===== src/rtl/comp_mult_arbiter.sv =====
// Shares one comp_mult_wrapper between NO_REQ requesters: round-robin operand grant, in-order tag FIFO for results.
// Optional build macro COMP_MULT_ARB_PRIO_EN gives requester 0 strict priority over the round-robin group.
module comp_mult_arbiter #(
  parameter int DWIDTH    = 8,
  parameter int NO_REQ    = 4,
  parameter int TAG_DEPTH = 8
) (
  input  logic                          clk,
  input  logic                          rst_n,
  input  logic                          sw_rst,
  input  logic [NO_REQ-1:0]             req_op_val,
  output logic [NO_REQ-1:0]             req_op_rdy,
  input  logic [NO_REQ*4*DWIDTH-1:0]    req_op_data,
  output logic [NO_REQ-1:0]             req_res_val,
  input  logic [NO_REQ-1:0]             req_res_rdy,
  output logic [4*(DWIDTH+1)-1:0]       req_res_data,
  output logic                          m_op_val,
  input  logic                          m_op_rdy,
  output logic [4*DWIDTH-1:0]           m_op_data,
  input  logic                          m_res_val,
  output logic                          m_res_rdy,
  input  logic [4*(DWIDTH+1)-1:0]       m_res_data
);

  localparam int IDXW = $clog2(NO_REQ);
  localparam int TAGW = $clog2(TAG_DEPTH);
  localparam int OPW  = 4*DWIDTH;
  localparam logic [IDXW-1:0] LAST_REQ = IDXW'(NO_REQ-1);
  localparam logic [TAGW:0]   FULL_CNT = (TAGW+1)'(TAG_DEPTH);

  typedef enum logic {ARB = 1'b0, HOLD = 1'b1} state_e;

  state_e          state_q, state_d;
  logic [IDXW-1:0] rr_ptr_q, rr_ptr_d;
  logic [IDXW-1:0] hold_grant_q, hold_grant_d;
  logic [IDXW-1:0] tag_mem_q [TAG_DEPTH];
  logic [TAGW-1:0] wr_ptr_q, wr_ptr_d;
  logic [TAGW-1:0] rd_ptr_q, rd_ptr_d;
  logic [TAGW:0]   count_q, count_d;
  logic            orphan_err_q, orphan_err_d;

  logic            out_en_s;
  logic            tag_full_s;
  logic            tag_empty_s;
  logic [NO_REQ-1:0] cand_s;
  logic [IDXW-1:0] idx_s;
  logic [IDXW-1:0] arb_grant_s;
  logic [IDXW-1:0] grant_s;
  logic [IDXW-1:0] head_s;
  logic            push_s;
  logic            pop_s;

  // Round-robin search starting one past the pointer; the nearest candidate is written last and wins.
  always_comb begin
    cand_s = req_op_val;
`ifdef COMP_MULT_ARB_PRIO_EN
    cand_s[0] = 1'b0;
`endif
    idx_s       = rr_ptr_q;
    arb_grant_s = rr_ptr_q;
    for (int k = NO_REQ; k >= 1; k--) begin
      idx_s       = IDXW'((int'(rr_ptr_q) + k) % NO_REQ);
      arb_grant_s = cand_s[idx_s] ? idx_s : arb_grant_s;
    end
`ifdef COMP_MULT_ARB_PRIO_EN
    arb_grant_s = req_op_val[0] ? {IDXW{1'b0}} : arb_grant_s;
`endif
  end

  // Operand and result handshakes; every val/rdy output is squashed while either reset is active.
  always_comb begin
    out_en_s    = rst_n & ~sw_rst;
    tag_full_s  = (count_q == FULL_CNT);
    tag_empty_s = (count_q == {(TAGW+1){1'b0}});
    grant_s     = (state_q == HOLD) ? hold_grant_q : arb_grant_s;

    if (state_q == HOLD) begin
      m_op_val = req_op_val[hold_grant_q] & ~tag_full_s & out_en_s;
    end else begin
      m_op_val = (|req_op_val) & ~tag_full_s & out_en_s;
    end
    m_op_data = req_op_data[int'(grant_s)*OPW +: OPW];

    for (int g = 0; g < NO_REQ; g++) begin
      req_op_rdy[g] = m_op_rdy & ~tag_full_s & out_en_s & (grant_s == IDXW'(g));
    end

    head_s = tag_mem_q[rd_ptr_q];
    for (int g = 0; g < NO_REQ; g++) begin
      req_res_val[g] = m_res_val & ~tag_empty_s & out_en_s & (head_s == IDXW'(g));
    end
    m_res_rdy    = ~tag_empty_s & req_res_rdy[head_s] & out_en_s;
    req_res_data = m_res_data;

    push_s = m_op_val & m_op_rdy;
    pop_s  = m_res_val & m_res_rdy;
  end

  // Next-state: grant hold FSM, round-robin pointer, tag FIFO bookkeeping, orphan result flag.
  always_comb begin
    state_d      = state_q;
    hold_grant_d = hold_grant_q;
    case (state_q)
      ARB: begin
        if (m_op_val & ~m_op_rdy) begin
          state_d      = HOLD;
          hold_grant_d = arb_grant_s;
        end else begin
          state_d      = ARB;
        end
      end
      HOLD: begin
        if (m_op_rdy) begin
          state_d = ARB;
        end else begin
          state_d = HOLD;
        end
      end
      default: begin
        state_d = ARB;
      end
    endcase

    if (push_s) begin
      rr_ptr_d = grant_s;
    end else begin
      rr_ptr_d = rr_ptr_q;
    end

    wr_ptr_d     = wr_ptr_q + TAGW'(push_s);
    rd_ptr_d     = rd_ptr_q + TAGW'(pop_s);
    count_d      = count_q + (TAGW+1)'(push_s) - (TAGW+1)'(pop_s);
    orphan_err_d = orphan_err_q | (m_res_val & tag_empty_s & out_en_s);
  end

  // State registers with async power-on reset and synchronous soft reset that drops in-flight tags.
  always_ff @(posedge clk or negedge rst_n) begin
    if (!rst_n) begin
      state_q      <= ARB;
      rr_ptr_q     <= LAST_REQ;
      hold_grant_q <= {IDXW{1'b0}};
      wr_ptr_q     <= {TAGW{1'b0}};
      rd_ptr_q     <= {TAGW{1'b0}};
      count_q      <= {(TAGW+1){1'b0}};
      orphan_err_q <= 1'b0;
      for (int i = 0; i < TAG_DEPTH; i++) begin
        tag_mem_q[i] <= {IDXW{1'b0}};
      end
    end else if (sw_rst) begin
      state_q      <= ARB;
      rr_ptr_q     <= LAST_REQ;
      hold_grant_q <= {IDXW{1'b0}};
      wr_ptr_q     <= {TAGW{1'b0}};
      rd_ptr_q     <= {TAGW{1'b0}};
      count_q      <= {(TAGW+1){1'b0}};
      orphan_err_q <= 1'b0;
      for (int i = 0; i < TAG_DEPTH; i++) begin
        tag_mem_q[i] <= {IDXW{1'b0}};
      end
    end else begin
      state_q      <= state_d;
      rr_ptr_q     <= rr_ptr_d;
      hold_grant_q <= hold_grant_d;
      wr_ptr_q     <= wr_ptr_d;
      rd_ptr_q     <= rd_ptr_d;
      count_q      <= count_d;
      orphan_err_q <= orphan_err_d;
      if (push_s) begin
        tag_mem_q[wr_ptr_q] <= grant_s;
      end
    end
  end

endmodule

===== config.mk =====
export PLATFORM = ihp-sg13g2
export DESIGN_NAME = comp_mult_arbiter
export DESIGN_NICKNAME = d
export VERILOG_FILES = /design/src/rtl/comp_mult_arbiter.sv
export SDC_FILE = /design/constraint.sdc
export NUM_CORES = 1
export LEC_CHECK = 0
export BUFFER_PORTS_ARGS = -buffer_cell sg13g2_buf_4
export CAP_MARGIN = 20
export CORE_AREA = 17 17 131 134
export CTS_CLUSTER_SIZE = 4
export DETAILED_ROUTE_END_ITERATION = 12
export DIE_AREA = 0 0 148 151
export PLACE_DENSITY_LB_ADDON = 0.25
export SKIP_CTS_REPAIR_TIMING = 1
export SLEW_MARGIN = 30
export SYNTH_ARGS = -nofsm -noshare
export SYNTH_HDL_FRONTEND = slang
export SYNTH_SLANG_ARGS = --single-unit

===== constraint.sdc =====
create_clock -name clk -period 3.75 [get_ports clk]
set_input_delay 0.375 -clock clk [delete_from_list [all_inputs] [get_ports clk]]
set_output_delay 0.375 -clock clk [all_outputs]
set_load 0.01 [all_outputs]

===== ihp-sg13g2_excerpts/config.mk =====
# Excerpt of ihp-sg13g2/config.mk
# The design's config.mk overrides what is set with ?=.
export DONT_USE_CELLS += \
sg13g2_lgcp_1 \
sg13g2_sighold \
sg13g2_slgcp_1 \
sg13g2_dfrbp_2
export CORE_MARGIN ?= 17.5
export PLACE_DENSITY ?= 0.65
export MIN_ROUTING_LAYER    ?= Metal2
export MAX_ROUTING_LAYER    ?= Metal5

===== ihp-sg13g2_excerpts/tech.lef =====
# Excerpt of ihp-sg13g2/lef/sg13g2_tech.lef
LAYER Metal1
  TYPE ROUTING ;
  DIRECTION HORIZONTAL ;
  PITCH 0.42 ;
  WIDTH 0.16 ;
END Metal1
LAYER Metal2
  TYPE ROUTING ;
  DIRECTION VERTICAL ;
  PITCH 0.48 ;
  WIDTH 0.20 ;
END Metal2
LAYER Metal3
  TYPE ROUTING ;
  DIRECTION HORIZONTAL ;
  PITCH 0.42 ;
  WIDTH 0.20 ;
END Metal3
LAYER Metal4
  TYPE ROUTING ;
  DIRECTION VERTICAL ;
  PITCH 0.48 ;
  WIDTH 0.20 ;
END Metal4
LAYER Metal5
  TYPE ROUTING ;
  DIRECTION HORIZONTAL ;
  PITCH 0.42 ;
  WIDTH 0.20 ;
END Metal5
# Excerpt of ihp-sg13g2/lef/sg13g2_stdcell.lef
SITE CoreSite
  CLASS CORE ;
  SIZE 0.48 BY 3.78 ;
END CoreSite

===== ihp-sg13g2_excerpts/setRC.tcl =====
# Excerpt of ihp-sg13g2/setRC.tcl
# Resistance in kohm and capacitance in pF, per um of wire. Final timing uses extracted values instead.
set_layer_rc -layer Metal2 -resistance 2.53519E-03 -capacitance 1.69121E-04
set_layer_rc -layer Metal3 -resistance 1.54329E-03 -capacitance 1.82832E-04
set_layer_rc -layer Metal4 -resistance 6.31424E-04 -capacitance 1.66454E-04
set_layer_rc -layer Metal5 -resistance 6.84051E-04 -capacitance 8.57431E-05
set_wire_rc -signal -resistance 2.07259E-03 -capacitance 1.73072E-04
set_wire_rc -clock -resistance 2.48603E-03 -capacitance 1.44812E-04

===== ihp-sg13g2_excerpts/cells.lib =====
/* An excerpt, not the whole library; the values are those that the flow read. It holds, for a
   selection of cell families, the type with the most total area after synthesis of run 1. It also
   covers part of the worst setup path after synthesis of run 1. Delay tables are given for some
   arcs of that path, cut to the rows and columns near its slews and loads. Where several tables fit
   an arc's edges, the slowest sets its delay; tables that set no delay on this path are left out.
   Further tables are examples, with their first few index points only. Everything else is left out.
   */
/* ihp-sg13g2/lib/sg13g2_stdcell_typ_1p20V_25C.lib */
library (sg13g2_stdcell_typ_1p20V_25C) {
  delay_model : table_lookup;
  capacitive_load_unit (1,pf);
  leakage_power_unit : "1pW";
  time_unit : "1ns";
  voltage_unit : "1V";
  nom_temperature : 25;
  nom_voltage : 1.2;
  operating_conditions (sg13g2_stdcell_typ_1p20V_25C) {
    process : 1;
    temperature : 25;
    voltage : 1.2;
  }
  power_lut_template (POWER_7x7ds1) {
    variable_1 : input_transition_time;
    variable_2 : total_output_net_capacitance;
  }
  lu_table_template (TIMING_DELAY_7x7ds1) {
    variable_1 : input_net_transition;
    variable_2 : total_output_net_capacitance;
  }
  power_lut_template (passive_POWER_7x1ds1) {
    variable_1 : input_transition_time;
  }
  cell (sg13g2_a21o_1) {
    area : 12.7008;
    pin (X) {
      direction : "output";
      function : "((A1*A2)+B1)";
      timing () {
        related_pin : "A2";
        timing_sense : positive_unate;
        timing_type : combinational;
        when : "!B1";
        cell_fall (TIMING_DELAY_7x7ds1) {
          index_1 ("0.0186, 0.0966");
          index_2 ("0.001, 0.0234");
          values ( \
            "0.100553, 0.165033", \
            "0.131804, 0.196942" \
          );
        }
      }
    }
    pin (A1) {
      direction : "input";
      capacitance : 0.00271758;
    }
    pin (A2) {
      direction : "input";
      capacitance : 0.00280734;
    }
    pin (B1) {
      direction : "input";
      capacitance : 0.00263163;
    }
  }
  cell (sg13g2_buf_1) {
    area : 7.2576;
    cell_leakage_power : 110.317;
    pin (X) {
      direction : "output";
      function : "A";
      timing () {
        related_pin : "A";
        timing_sense : positive_unate;
        timing_type : combinational;
        cell_rise (TIMING_DELAY_7x7ds1) {
          index_1 ("0.0186, 0.0966");
          index_2 ("0.001, 0.0234, 0.039");
          values ( \
            "0.0497009, 0.115315, 0.158891", \
            "0.0829743, 0.149228, 0.192875" \
          );
        }
      }
    }
    pin (A) {
      direction : "input";
      capacitance : 0.00226339;
    }
  }
  cell (sg13g2_buf_4) {
    area : 14.5152;
    pin (X) {
      direction : "output";
      function : "A";
      timing () {
        related_pin : "A";
        timing_sense : positive_unate;
        timing_type : combinational;
        cell_rise (TIMING_DELAY_7x7ds1) {
          index_1 ("0.0966, 0.174, 0.3294");
          index_2 ("0.001, 0.0936, 0.156");
          values ( \
            "0.112562, 0.189354, 0.233147", \
            "0.142069, 0.221334, 0.264958", \
            "0.186016, 0.270647, 0.313167" \
          );
        }
      }
    }
    pin (A) {
      direction : "input";
      capacitance : 0.00370215;
    }
  }
  cell (sg13g2_dfrbpq_1) {
    area : 48.9888;
    cell_leakage_power : 510.516;
    pin (Q) {
      direction : "output";
      function : "IQ";
    }
    pin (CLK) {
      direction : "input";
      capacitance : 0.00276968;
      internal_power () {
        rise_power (passive_POWER_7x1ds1) {
          index_1 ("0.0186, 0.0966");
          values ( \
            "0.0110468, 0.0106605" \
          );
        }
      }
    }
    pin (D) {
      direction : "input";
      capacitance : 0.00141962;
    }
    pin (RESET_B) {
      direction : "input";
      capacitance : 0.00508666;
    }
    ff (IQ,IQN) {
      clear : "RESET_B'";
      clocked_on : "CLK";
      next_state : "D";
    }
  }
  cell (sg13g2_mux4_1) {
    area : 38.1024;
    cell_leakage_power : 464.975;
    pin (X) {
      direction : "output";
      function : "(A0*(!S0*!S1))+(A1*(S0*!S1))+(A2*(!S0*S1))+(A3*(S0*S1))";
      timing () {
        related_pin : "S0";
        timing_sense : negative_unate;
        timing_type : combinational;
        when : "(A2 * !A3 * S1)";
        cell_fall (TIMING_DELAY_7x7ds1) {
          index_1 ("0.0186, 0.0966, 0.174");
          index_2 ("0.001, 0.0234, 0.039");
          values ( \
            "0.194835, 0.275779, 0.316005", \
            "0.234428, 0.315231, 0.355565", \
            "0.259685, 0.3404, 0.380296" \
          );
        }
      }
      internal_power () {
        related_pin : "S1";
        rise_power (POWER_7x7ds1) {
          index_1 ("0.0186, 0.0966");
          index_2 ("0.001, 0.0234");
          values ( \
            "0.00743647, 0.00773567", \
            "0.00772987, 0.00809227" \
          );
        }
      }
    }
    pin (A0) {
      direction : "input";
      capacitance : 0.0027824;
    }
    pin (A1) {
      direction : "input";
      capacitance : 0.00275974;
    }
    pin (A2) {
      direction : "input";
      capacitance : 0.00278105;
    }
    pin (A3) {
      direction : "input";
      capacitance : 0.00284281;
    }
    pin (S0) {
      direction : "input";
      capacitance : 0.00824878;
    }
    pin (S1) {
      direction : "input";
      capacitance : 0.00501805;
    }
  }
  cell (sg13g2_nand3_1) {
    area : 9.072;
    pin (Y) {
      direction : "output";
      function : "!(A*B*C)";
      timing () {
        related_pin : "C";
        timing_sense : negative_unate;
        timing_type : combinational;
        cell_rise (TIMING_DELAY_7x7ds1) {
          index_1 ("0.0186, 0.0966, 0.174");
          index_2 ("0.001, 0.0234, 0.039");
          values ( \
            "0.0313866, 0.0958941, 0.139441", \
            "0.0617536, 0.139592, 0.184045", \
            "0.0792797, 0.175198, 0.224006" \
          );
        }
      }
    }
    pin (A) {
      direction : "input";
      capacitance : 0.00287977;
    }
    pin (B) {
      direction : "input";
      capacitance : 0.00300949;
    }
    pin (C) {
      direction : "input";
      capacitance : 0.00297917;
    }
  }
  cell (sg13g2_or2_1) {
    area : 9.072;
    pin (X) {
      direction : "output";
      function : "(A+B)";
      timing () {
        related_pin : "B";
        timing_sense : positive_unate;
        timing_type : combinational;
        cell_fall (TIMING_DELAY_7x7ds1) {
          index_1 ("0.0186, 0.0966, 0.174");
          index_2 ("0.001, 0.0234, 0.039");
          values ( \
            "0.0860163, 0.150795, 0.186651", \
            "0.117977, 0.183621, 0.219802", \
            "0.140645, 0.207804, 0.244218" \
          );
        }
      }
    }
    pin (A) {
      direction : "input";
      capacitance : 0.00246875;
    }
    pin (B) {
      direction : "input";
      capacitance : 0.00229712;
    }
  }
}

Word level (Yosys, flattened, before mapping)
Cells that the tools add are included.
{"block": "word_totals", "ff_bits": 31, "input_bits": 177, "out_inout_bits": 78, "word_cells": 115}
{"block": "classes", "n_addsub": 8, "n_lt_le_gt_ge": 9, "eq_ne": 8, "shifts": 1, "mux": 38, "n_bitwise": 29, "n_reduce_logical": 8}
{"operator": "indexed part select 128 x 8 -> 32 bit", "count": 1}
{"operator": "2-to-1 mux 16 bit", "count": 2}
{"operator": "2-to-1 mux 2 bit", "count": 13}
{"operator": "AND 1 bit", "count": 22}
{"operator": "< comparator 2 x 3 -> 1 bit, second input constant", "count": 6}
{"operator": "bitwise mux 16 bit", "count": 1}
{"operator": "binary-select mux 1 bit (select 2 bit)", "count": 6}
{"operator": "2-to-1 mux 1 bit", "count": 10}
{"operator": "== test 2 bit, second input constant", "count": 4}
{"operator": ">= comparator 4 bit, second input constant", "count": 2}
{"operator": "NOT 3 -> 4 bit", "count": 2}
{"operator": "adder 3 x 1 -> 3 bit", "count": 2}
{"operator": "binary-select mux 2 bit (select 3 bit)", "count": 1}
{"operator": "demux 2 bit (select 3 bit)", "count": 1}
{"operator": "2-to-1 mux 3 bit", "count": 2}
{"operator": "NOT 1 bit", "count": 5}
{"operator": "adder 2 x 1 -> 2 bit, second input constant", "count": 2}
{"operator": "adder 2 bit, second input constant", "count": 2}
{"operator": "adder 4 x 1 -> 4 bit", "count": 1}
{"operator": "== test 2 x 1 -> 1 bit, second input constant", "count": 2}
{"operator": "== test 4 bit, second input constant", "count": 1}
{"operator": "zero test 2 bit", "count": 2}
{"operator": "zero test 4 bit", "count": 1}
{"operator": "< comparator 4 x 1 -> 1 bit, second input constant", "count": 1}
{"operator": "8 further kinds", "count": 9}

Logic depth before layout (Yosys ltp)
Gate-level depths: netlist of run 1.
{"block": "logic_depth", "depth_word": 11, "ltp_mapped": 8, "ltp_nobuf": 6}

Worst setup path after synthesis of run 1
Ideal clock, no wire load.
{"block": "synth_path", "path_kind": "in2out", "from": "input port req_op_val[0]", "to": "output port m_op_data[0]", "t_arrival_ns": 1.295, "required_time_ns": 3.375, "path_slack_ns": 2.080, "path_stages": 7, "n_path_buf": 2, "path_cell_list": "or2_1 a21o_1 nand3_1 mux2_1 buf_1 buf_4 mux4_1"}
{"block": "synth_between", "elab_chain_cells": 8, "elab_cells_between_ends": 14, "cone_classes": "shift (1); mux (13)"}
{"item": "start, declared", "line_no": "11", "rtl": "input logic [NO_REQ-1:0] req_op_val,"}
{"item": "binary-select mux 1 bit (select 2 bit)", "line_no": "63", "rtl": "arb_grant_s = cand_s[idx_s] ? idx_s : arb_grant_s;"}
{"item": "2-to-1 mux 1 bit (not written as such)", "line_no": "63"}
{"item": "2-to-1 mux 2 bit (3 in a row)", "line_no": "63"}
{"item": "2-to-1 mux 2 bit (*)", "line_no": "63"}
{"item": "2-to-1 mux 2 bit (*)", "line_no": "75", "rtl": "grant_s = (state_q == HOLD) ? hold_grant_q : arb_grant_s;"}
{"item": "indexed part select 128 x 8 -> 32 bit (*)", "line_no": "82", "rtl": "m_op_data = req_op_data[int'(grant_s)*OPW +: OPW];"}
{"item": "end, declared", "line_no": "19", "rtl": "output logic [4*DWIDTH-1:0] m_op_data,"}
Mark *: on every way between the ends. The rest lies on a longest branch, timed or not. The select of a mux whose other input is x is not followed.

Worst setup path in the final report of run 1
{"block": "layout_path", "from": "register rr_ptr_q[1]", "to": "output port m_op_data[3]"}
{"block": "layout_between", "elab_chain_cells": 9, "elab_cells_between_ends": 18, "cone_classes": "add/sub (4); shift (1); mux (13)"}
{"item": "start, declared", "line_no": "34", "rtl": "logic [IDXW-1:0] rr_ptr_q, rr_ptr_d;"}
{"item": "start signal, assigned", "line_no": "162", "rtl": "rr_ptr_q <= rr_ptr_d;"}
{"item": "adder 2 x 1 -> 2 bit", "line_no": "62", "rtl": "idx_s = IDXW'((int'(rr_ptr_q) + k) % NO_REQ);"}
{"item": "binary-select mux 1 bit (select 2 bit)", "line_no": "63"}
{"item": "2-to-1 mux 1 bit (not written as such)", "line_no": "63"}
{"item": "2-to-1 mux 2 bit (3 in a row)", "line_no": "63"}
{"item": "2-to-1 mux 2 bit (*)", "line_no": "63"}
{"item": "2-to-1 mux 2 bit (*)", "line_no": "75"}
{"item": "indexed part select 128 x 8 -> 32 bit (*)", "line_no": "82"}
Marks and branches as above.

The excerpt's cells in the synthesized netlist of run 1
{"lib_cell": "dfrbpq_1", "count": 31, "area_um2": 1518.7}
{"lib_cell": "mux4_1", "count": 37, "area_um2": 1409.8}
{"lib_cell": "buf_1", "count": 45, "area_um2": 326.6}
{"lib_cell": "nand3_1", "count": 11, "area_um2": 99.8}
{"lib_cell": "buf_4", "count": 4, "area_um2": 58.1}
{"lib_cell": "a21o_1", "count": 4, "area_um2": 50.8}
{"lib_cell": "or2_1", "count": 3, "area_um2": 27.2}
{"lib_cell": "types not in the excerpt (23)", "count": 145, "area_um2": 1549.5}
{"lib_cell": "all cells", "count": 280, "area_um2": 5040.4}

Worst setup path after synthesis of run 1, arc by arc
Ideal clock, no wire load.
{"block": "synth_launch", "path_kind": "in2out", "port_arrival_ns": 0.3750}
{"lib_cell": "or2_1", "arc": "B->X", "edge_in_out": "fall->fall", "in_slew_ns": 0.0000, "fanout": 1, "output_load_pF": 0.0028, "cell_delay_ns": 0.0835}
{"lib_cell": "a21o_1", "arc": "A2->X", "edge_in_out": "fall->fall", "in_slew_ns": 0.0276, "fanout": 1, "output_load_pF": 0.0029, "cell_delay_ns": 0.1095}
{"lib_cell": "nand3_1", "arc": "C->Y", "edge_in_out": "fall->rise", "in_slew_ns": 0.0272, "fanout": 2, "output_load_pF": 0.0056, "cell_delay_ns": 0.0484}
{"lib_cell": "mux2_1", "arc": "A0->X", "edge_in_out": "rise->rise", "in_slew_ns": 0.0441, "fanout": 1, "output_load_pF": 0.0023, "cell_delay_ns": 0.0932}
{"lib_cell": "buf_1", "arc": "A->X", "edge_in_out": "rise->rise", "in_slew_ns": 0.0314, "fanout": 7, "output_load_pF": 0.0227, "cell_delay_ns": 0.1188}
{"lib_cell": "buf_4", "arc": "A->X", "edge_in_out": "rise->rise", "in_slew_ns": 0.1010, "fanout": 10, "output_load_pF": 0.0983, "cell_delay_ns": 0.1945}
{"lib_cell": "mux4_1", "arc": "S0->X", "edge_in_out": "rise->fall", "in_slew_ns": 0.1122, "fanout": 1, "output_load_pF": 0.0100, "cell_delay_ns": 0.2720}
{"block": "synth_capture", "t_arrival_ns": 1.2949, "required_time_ns": 3.3750, "path_slack_ns": 2.0801}

==> out/results.ini, run 1 <==
[timing]
slew_headroom_pct = 82.8
rsz0062_at_grt = no
whs_ps = 303
drv_slew = 0
min_period_ps = 2380
max_freq_ghz = 0.421
drv_fanout = 0
worst_pin_slew_ps = 432
fin_skew_ps = 5.06
fin_setup_tns_ps = 0
fin_crit_sh_pct = 63.4
finalSetupViolCount = 0
hold_viol = 0

[layout]
area_delta_synth_final_pct = 49.1
fill_cells = 666
final_cell_area_mm2 = 0.00752
layout-drive-gt1-share_pct = 44.6
layout.nets = 620
finalNonFillerCells = 442
diodes = 0

[clocking]
htree_levels = 3
path_clk_slew_ps = 40
clkSinkCount = 31
cts_buffers = 9
cts_buffer_depth = 2
clockRootBuffer = buf_4
tritoncts = done
clk_latency_ps = 220

[setup_path]
cp-start-kind = flop
cp_data_required_time_ps = 3380
cp_max_fo = 8
crit_path_end_kind = output pin
regToRegSetupSlack_ps = 2140
crit_arrival_ps = 2000
critPathKind = flop to output pin

[place]
port_buffers = 182
gp_congestion = 0.696
place_inst = 432
place_area_mm2 = 0.00738
dp_hpwl_mm = 14.5

[synthesis]
syn-num-nets = 457
synth_seq_cells = 31
postSynthCellCount = 280
synth_top_area_cell = dfrbpq_1
synth_area_per_cell_um2 = 18.0
ys_seq_area_share_pct = 30.1
synth_area_mm2 = 0.00504
ys_warn_count = 1
synth.top_cell.area_share_pct = 30.1
synth-main-ff-cell = dfrbpq_1
synth.area.top_cells = dfrbpq_1, mux4_1, buf_1
yosysUniqueCellTypes = 30

[drt]
drtPass1Iterations = 4
drt_iter0_drc = 152
num_vias = 2565
wl_mm = 16.2
drc = 0
wire_per_inst_um = 36.7
detail-route-antenna-nets = 0
viasPerCell = 5.80

[floorplanning]
core_area_mm2 = 0.0128
die_w_um = 148
tap_cells = 0
die_y_um = 151
initial_core_util_pct = 39.2
design.die.area_mm2 = 0.0223
rows = 30
pin_count = 255

[min_path]
hold_class = flop to flop

[job]
maxCapViolCount = 0

[global_route]
grt_usage_pct = 10.1
gr-total-overflow = 0
grt_max_degree = 9
grt_pass1_wl_mm = 23.7
antenna_found_initial = 0
grt_pass1_vias = 2872

[pwr]
p_leak_nw = 399
vdd_drop_max_mv = 2.49
pwr_density_cell_mw_per_mm2 = 133
total_power_mw = 0.996

[status]
status = completed

[placed cells by master (no fill, tap or decap), types with 2 or more instances in the layout]
cell      instances
nand2b_2          2
a21oi_1          13
xnor2_1           4
inv_1             9
buf_4           191
or2_1             3
nor4_2            3
nand2b_1          7
nand3_1          11
nor2b_1           7
nand4_1           5
nand3b_1          2
nand2_1          23
or3_1             4
mux2_1           17
a21o_1            4
nor2_1           11
buf_1            25
dfrbpq_1         31
nor3_1            8
mux4_1           37
o21ai_1          11
nor4_1            3
and2_1            7
[power breakdown]
group / internal, mW / switching (mW) / total (mW)
clock: 0.0884 / 0.0768 / 0.165
combinational: 0.242 / 0.128 / 0.370
sequential: 0.455 / 0.00592 / 0.461
[synthesized netlist by cell type, types with 5 or more instances]
library cell	count
buf_1	45
mux4_1	37
dfrbpq_1	31
nand2_1	23
mux2_1	17
a21oi_1	13
nand3_1	11
nor2_1	11
o21ai_1	11
inv_1	8
nor3_1	8
and2_1	7
nand2b_1	7
nor2b_1	7
nand4_1	5
[flip-flops by register name (all words and copies together), names as in the netlist]
name          count
tag_mem_q        16
count_q           4
rd_ptr_q          3
wr_ptr_q          3
hold_grant_q      2
rr_ptr_q          2
state_q           1
[worst max-delay path, stage by stage (launching register included)]
cell and delay (ps):
dfrbpq_1 240, mux2_1 160, nand2_1 50, nand3_1 60
mux2_1 190, buf_1 310, buf_1 360, mux4_1 310
buf_4 90
[worst paths after layout]
path                                    from            end  depth (start not counted)
max in group asynchronous              rst_n  tag_mem_q[11]                          3
worst min register to register  tag_mem_q[0]   tag_mem_q[0]                          2
worst min-delay path            tag_mem_q[0]   tag_mem_q[0]                          2
worst max-delay path             rr_ptr_q[1]   m_op_data[3]                          8
worst max register to register   rd_ptr_q[2]     count_q[0]                          7
min in group asynchronous              rst_n     count_q[1]                          1
[cells by family (layout without fill, tap and decap cells)]
logic type / Yosys count / after routing / synth area share, %
compound gates: 29 / 29 / 5.62
xor+xnor: 5 / 5 / 1.44
buf+inv: 63 / 225 / 10.4
flops: 31 / 31 / 30.1
mux: 54 / 54 / 34.1
simple gates: 98 / 98 / 18.3
[per-stage QoR]
step                utilization [%]  setup WS, ps
floorplan                         -          2080
global placement               57.5          1400
detailed placement             57.5          1370
CTS                            58.5          1340
global route                   58.5          1190
finish                         58.5          1370
[area by class of cell]
cell class              instances  area, um2  area share, %
flip-flops and latches         31       1520           20.2
clock buffers                   9        131           1.74
multi-input cells             186       3000           39.9
inverters                       8       43.5          0.579
clock inverters                 1       5.44         0.0724
repair buffers                207       2820           37.6
[metal layers]
metal / routed length, um / global-route usage, %
Metal3: 9060 / 19.3
Metal4: 186 / 0.0211
Metal2: 6970 / 21.1
Metal5: 0 / 0
(Power assumes the default switching activity.)
==> inputs of run 2 (changes only) <==
- clock period: 3.75 -> 2.35 ns (I/O delays scaled with it)
==> run 2 against run 1 <==
Via count is 1.9% higher; count of clock-buffer cells in the layout is the same; global-route usage shrank 0.19 points; clock skew shrank 0.58 ps; wire length fell by 0.74%; cell area rose by 0.34%; first-iteration DRC count decreased by 19%; hold slack worse by 130 ps; critical path type unchanged; largest power group unchanged; highest routed layer is now Metal5.
==> out/results.ini, run 2 (synthesis gave the netlist of run 1 again) <==
[status]
status = completed  ; unchanged

[drt]
num_vias = 2615  ; was 2565
wl_mm = 16.1  ; was 16.2 mm
detail-route-antenna-nets = 0  ; unchanged
wire_per_inst_um = 36.3  ; was 36.7 um
drc = 0  ; unchanged
viasPerCell = 5.90  ; was 5.80
dr_wl_metal4_um = 171  ; was 186 um
drt_iter0_drc = 123  ; was 152
drt-metal2-wl_mm = 6.70  ; was 6.97 mm
wl_metal3_mm = 9.20  ; was 9.06 mm
drtPass1Iterations = 4  ; unchanged

[timing]
fin_skew_ps = 4.48  ; was 5.06 ps
worst_slack_ps = 403  ; was 1370 ps
max_freq_ghz = 0.514
hold_viol = 0  ; unchanged
drv_fanout = 0  ; unchanged
fin_setup_tns_ps = 0  ; unchanged
min_period_ps = 1950
worst_pin_slew_ps = 510  ; was 432 ps
drv_slew = 0  ; unchanged
fin_crit_sh_pct = 82.9
slew_headroom_pct = 79.7  ; was 82.8%
finalSetupViolCount = 0  ; unchanged
rsz0062_at_grt = no  ; unchanged

[setup_path]
crit_arrival_ps = 1710  ; was 2000 ps
cp-start-kind = flop  ; unchanged
crit_path_end_kind = output pin  ; unchanged
cp_max_fo = 8  ; unchanged
critPathKind = flop to output pin  ; unchanged
cp_data_required_time_ps = 2120  ; was 3380 ps

[global_route]
grt_pass1_vias = 2879  ; was 2872
busiest_layer = Metal2  ; unchanged
grt_max_degree = 9  ; unchanged
grtUsagemetal4_pct = 0.0211  ; unchanged
grt_usage_pct = 9.89  ; was 10.1%
gr-total-overflow = 0  ; unchanged
grt_pass1_wl_mm = 23.2  ; was 23.7 mm
grt_use_metal3_pct = 19.3  ; about the same
antenna_found_initial = 0  ; unchanged
grt_util_metal2_pct = 20.2  ; was 21.1%

[clocking]
clk_latency_ps = 220  ; about the same
tritoncts = done  ; unchanged
htree_levels = 3  ; unchanged
path_clk_slew_ps = 40  ; about the same
clkSinkCount = 31  ; unchanged
clockRootBuffer = buf_4  ; unchanged
cts_buffer_depth = 2  ; unchanged
cts_buffers = 9  ; unchanged

[layout]
area.sequential_mm2 = 0.00152  ; unchanged
multi_input_comb_area_mm2 = 0.00300  ; unchanged
largest_reg_flops = 16  ; unchanged
final_common_cell = buf_4  ; unchanged
fill_cells = 651  ; was 666
finalNonFillerCells = 443  ; was 442
top_regs = tag_mem_q: 16 flops, count_q: 4 flops  ; unchanged
layout-drive-gt1-share_pct = 44.9  ; was 44.6%
area_delta_synth_final_pct = 49.6  ; was 49.1%
layout.nets = 621  ; was 620
final_cell_mix = buf_4, mux4_1, dfrbpq_1  ; unchanged
top_register = tag_mem_q  ; unchanged
diodes = 0  ; unchanged

[place]
place_inst = 433  ; was 432
gp_congestion = 0.693  ; was 0.696
port_buffers = 182  ; unchanged
dp_hpwl_mm = 14.3  ; was 14.5 mm
place_ws_ps = 547  ; was 1370 ps

[pwr]
pwr_density_cell_mw_per_mm2 = 211  ; was 133 mW/mm2
vdd_drop_max_mv = 2.17  ; was 2.49 mV
seq_power_share_pct = 46.2  ; was 46.3%
p_clk_share_pct = 16.5  ; was 16.6%
p_int_mw = 1.26  ; was 0.785 mW
netSwitchingPower_mw = 0.335  ; was 0.211 mW
power.share.combinational_pct = 37.3  ; was 37.1%
p_leak_nw = 402  ; was 399 nW
sw_frac_of_total_pct = 21.0  ; was 21.1%

[floorplanning]
rows = 30  ; unchanged
design.die.area_mm2 = 0.0223  ; unchanged
core_area_mm2 = 0.0128  ; unchanged
pin_count = 255  ; unchanged
die_w_um = 148  ; unchanged
tap_cells = 0  ; unchanged
die_y_um = 151  ; unchanged
initial_core_util_pct = 39.2  ; unchanged

[min_path]
hold_class = input pin to flop  ; was flop to flop

[job]
maxCapViolCount = 0  ; unchanged

## run 2: changes by cell type in the layout (fill, tap and decap cells not counted), sizes merged
cell | before | now
buf | 216 | 217
## run 2: stage by stage
stage / area [um2] / utilization (%) / hold WS [ps] / total power, mW
global placement: 7410 / 57.7 / 294 / 1.33
global route: 7540 / 58.7 / 157 / 1.66
finish: 7540 / 58.7 / 172 / 1.59
floorplan: 5040 / - / 272 / 1.05
detailed placement: 7410 / 57.7 / 297 / 1.34
CTS: 7540 / 58.7 / 164 / 1.60
## run 2: final cells by class
| cell class | count | share of cell area [%] |
|---|---|---|
| clock buffers | 9 | 1.73 |
| clock inverters | 1 | 0.0722 |
| inverters | 8 | 0.577 |
| multi-input cells | 186 | 39.7 |
| flip-flops and latches | 31 | 20.1 |
| repair buffers | 208 | 37.8 |
## run 2: critical path: stages, from the launching register on
cell and delay (ps):
dfrbpq_1 240, mux2_1 160, nand2_1 50, nand3_1 60, mux2_1 160, buf_8 110
buf_1 280, mux4_1 320, buf_4 100
## run 2: final timing paths
| kind | startpoint | end | slack (ps) | cells past startpoint |
|---|---|---|---|---|
| hold / removal | m_op_rdy | state_q | 170 | 2 |
| setup / recovery | rr_ptr_q[1] | m_op_data[10] | 400 | 8 |
| hold reg to reg | tag_mem_q[14] | tag_mem_q[14] | 310 | 2 |
| min in group asynchronous | rst_n | count_q[2] | 210 | 1 |
| max in group asynchronous | rst_n | tag_mem_q[6] | 1610 | 3 |
| setup reg to reg | count_q[0] | count_q[2] | 710 | 7 |
## run 2: metal layers
metal,vias to the layer above,share of wire (%)
Metal1,1381,-
Metal4,6,1.1
Metal2,1192,42
Metal5,-,0.099
Metal3,36,57
## run 2: power by group through the flow
stage,registers (mW),logic [mW],clock network (mW)
6_report,0.736,0.594,0.263
5_1_grt,0.737,0.631,0.292
4_1_cts,0.736,0.600,0.269
3_5_place_dp,0.744,0.599,0
3_3_place_gp,0.743,0.590,0
2_1_floorplan,0.740,0.312,0
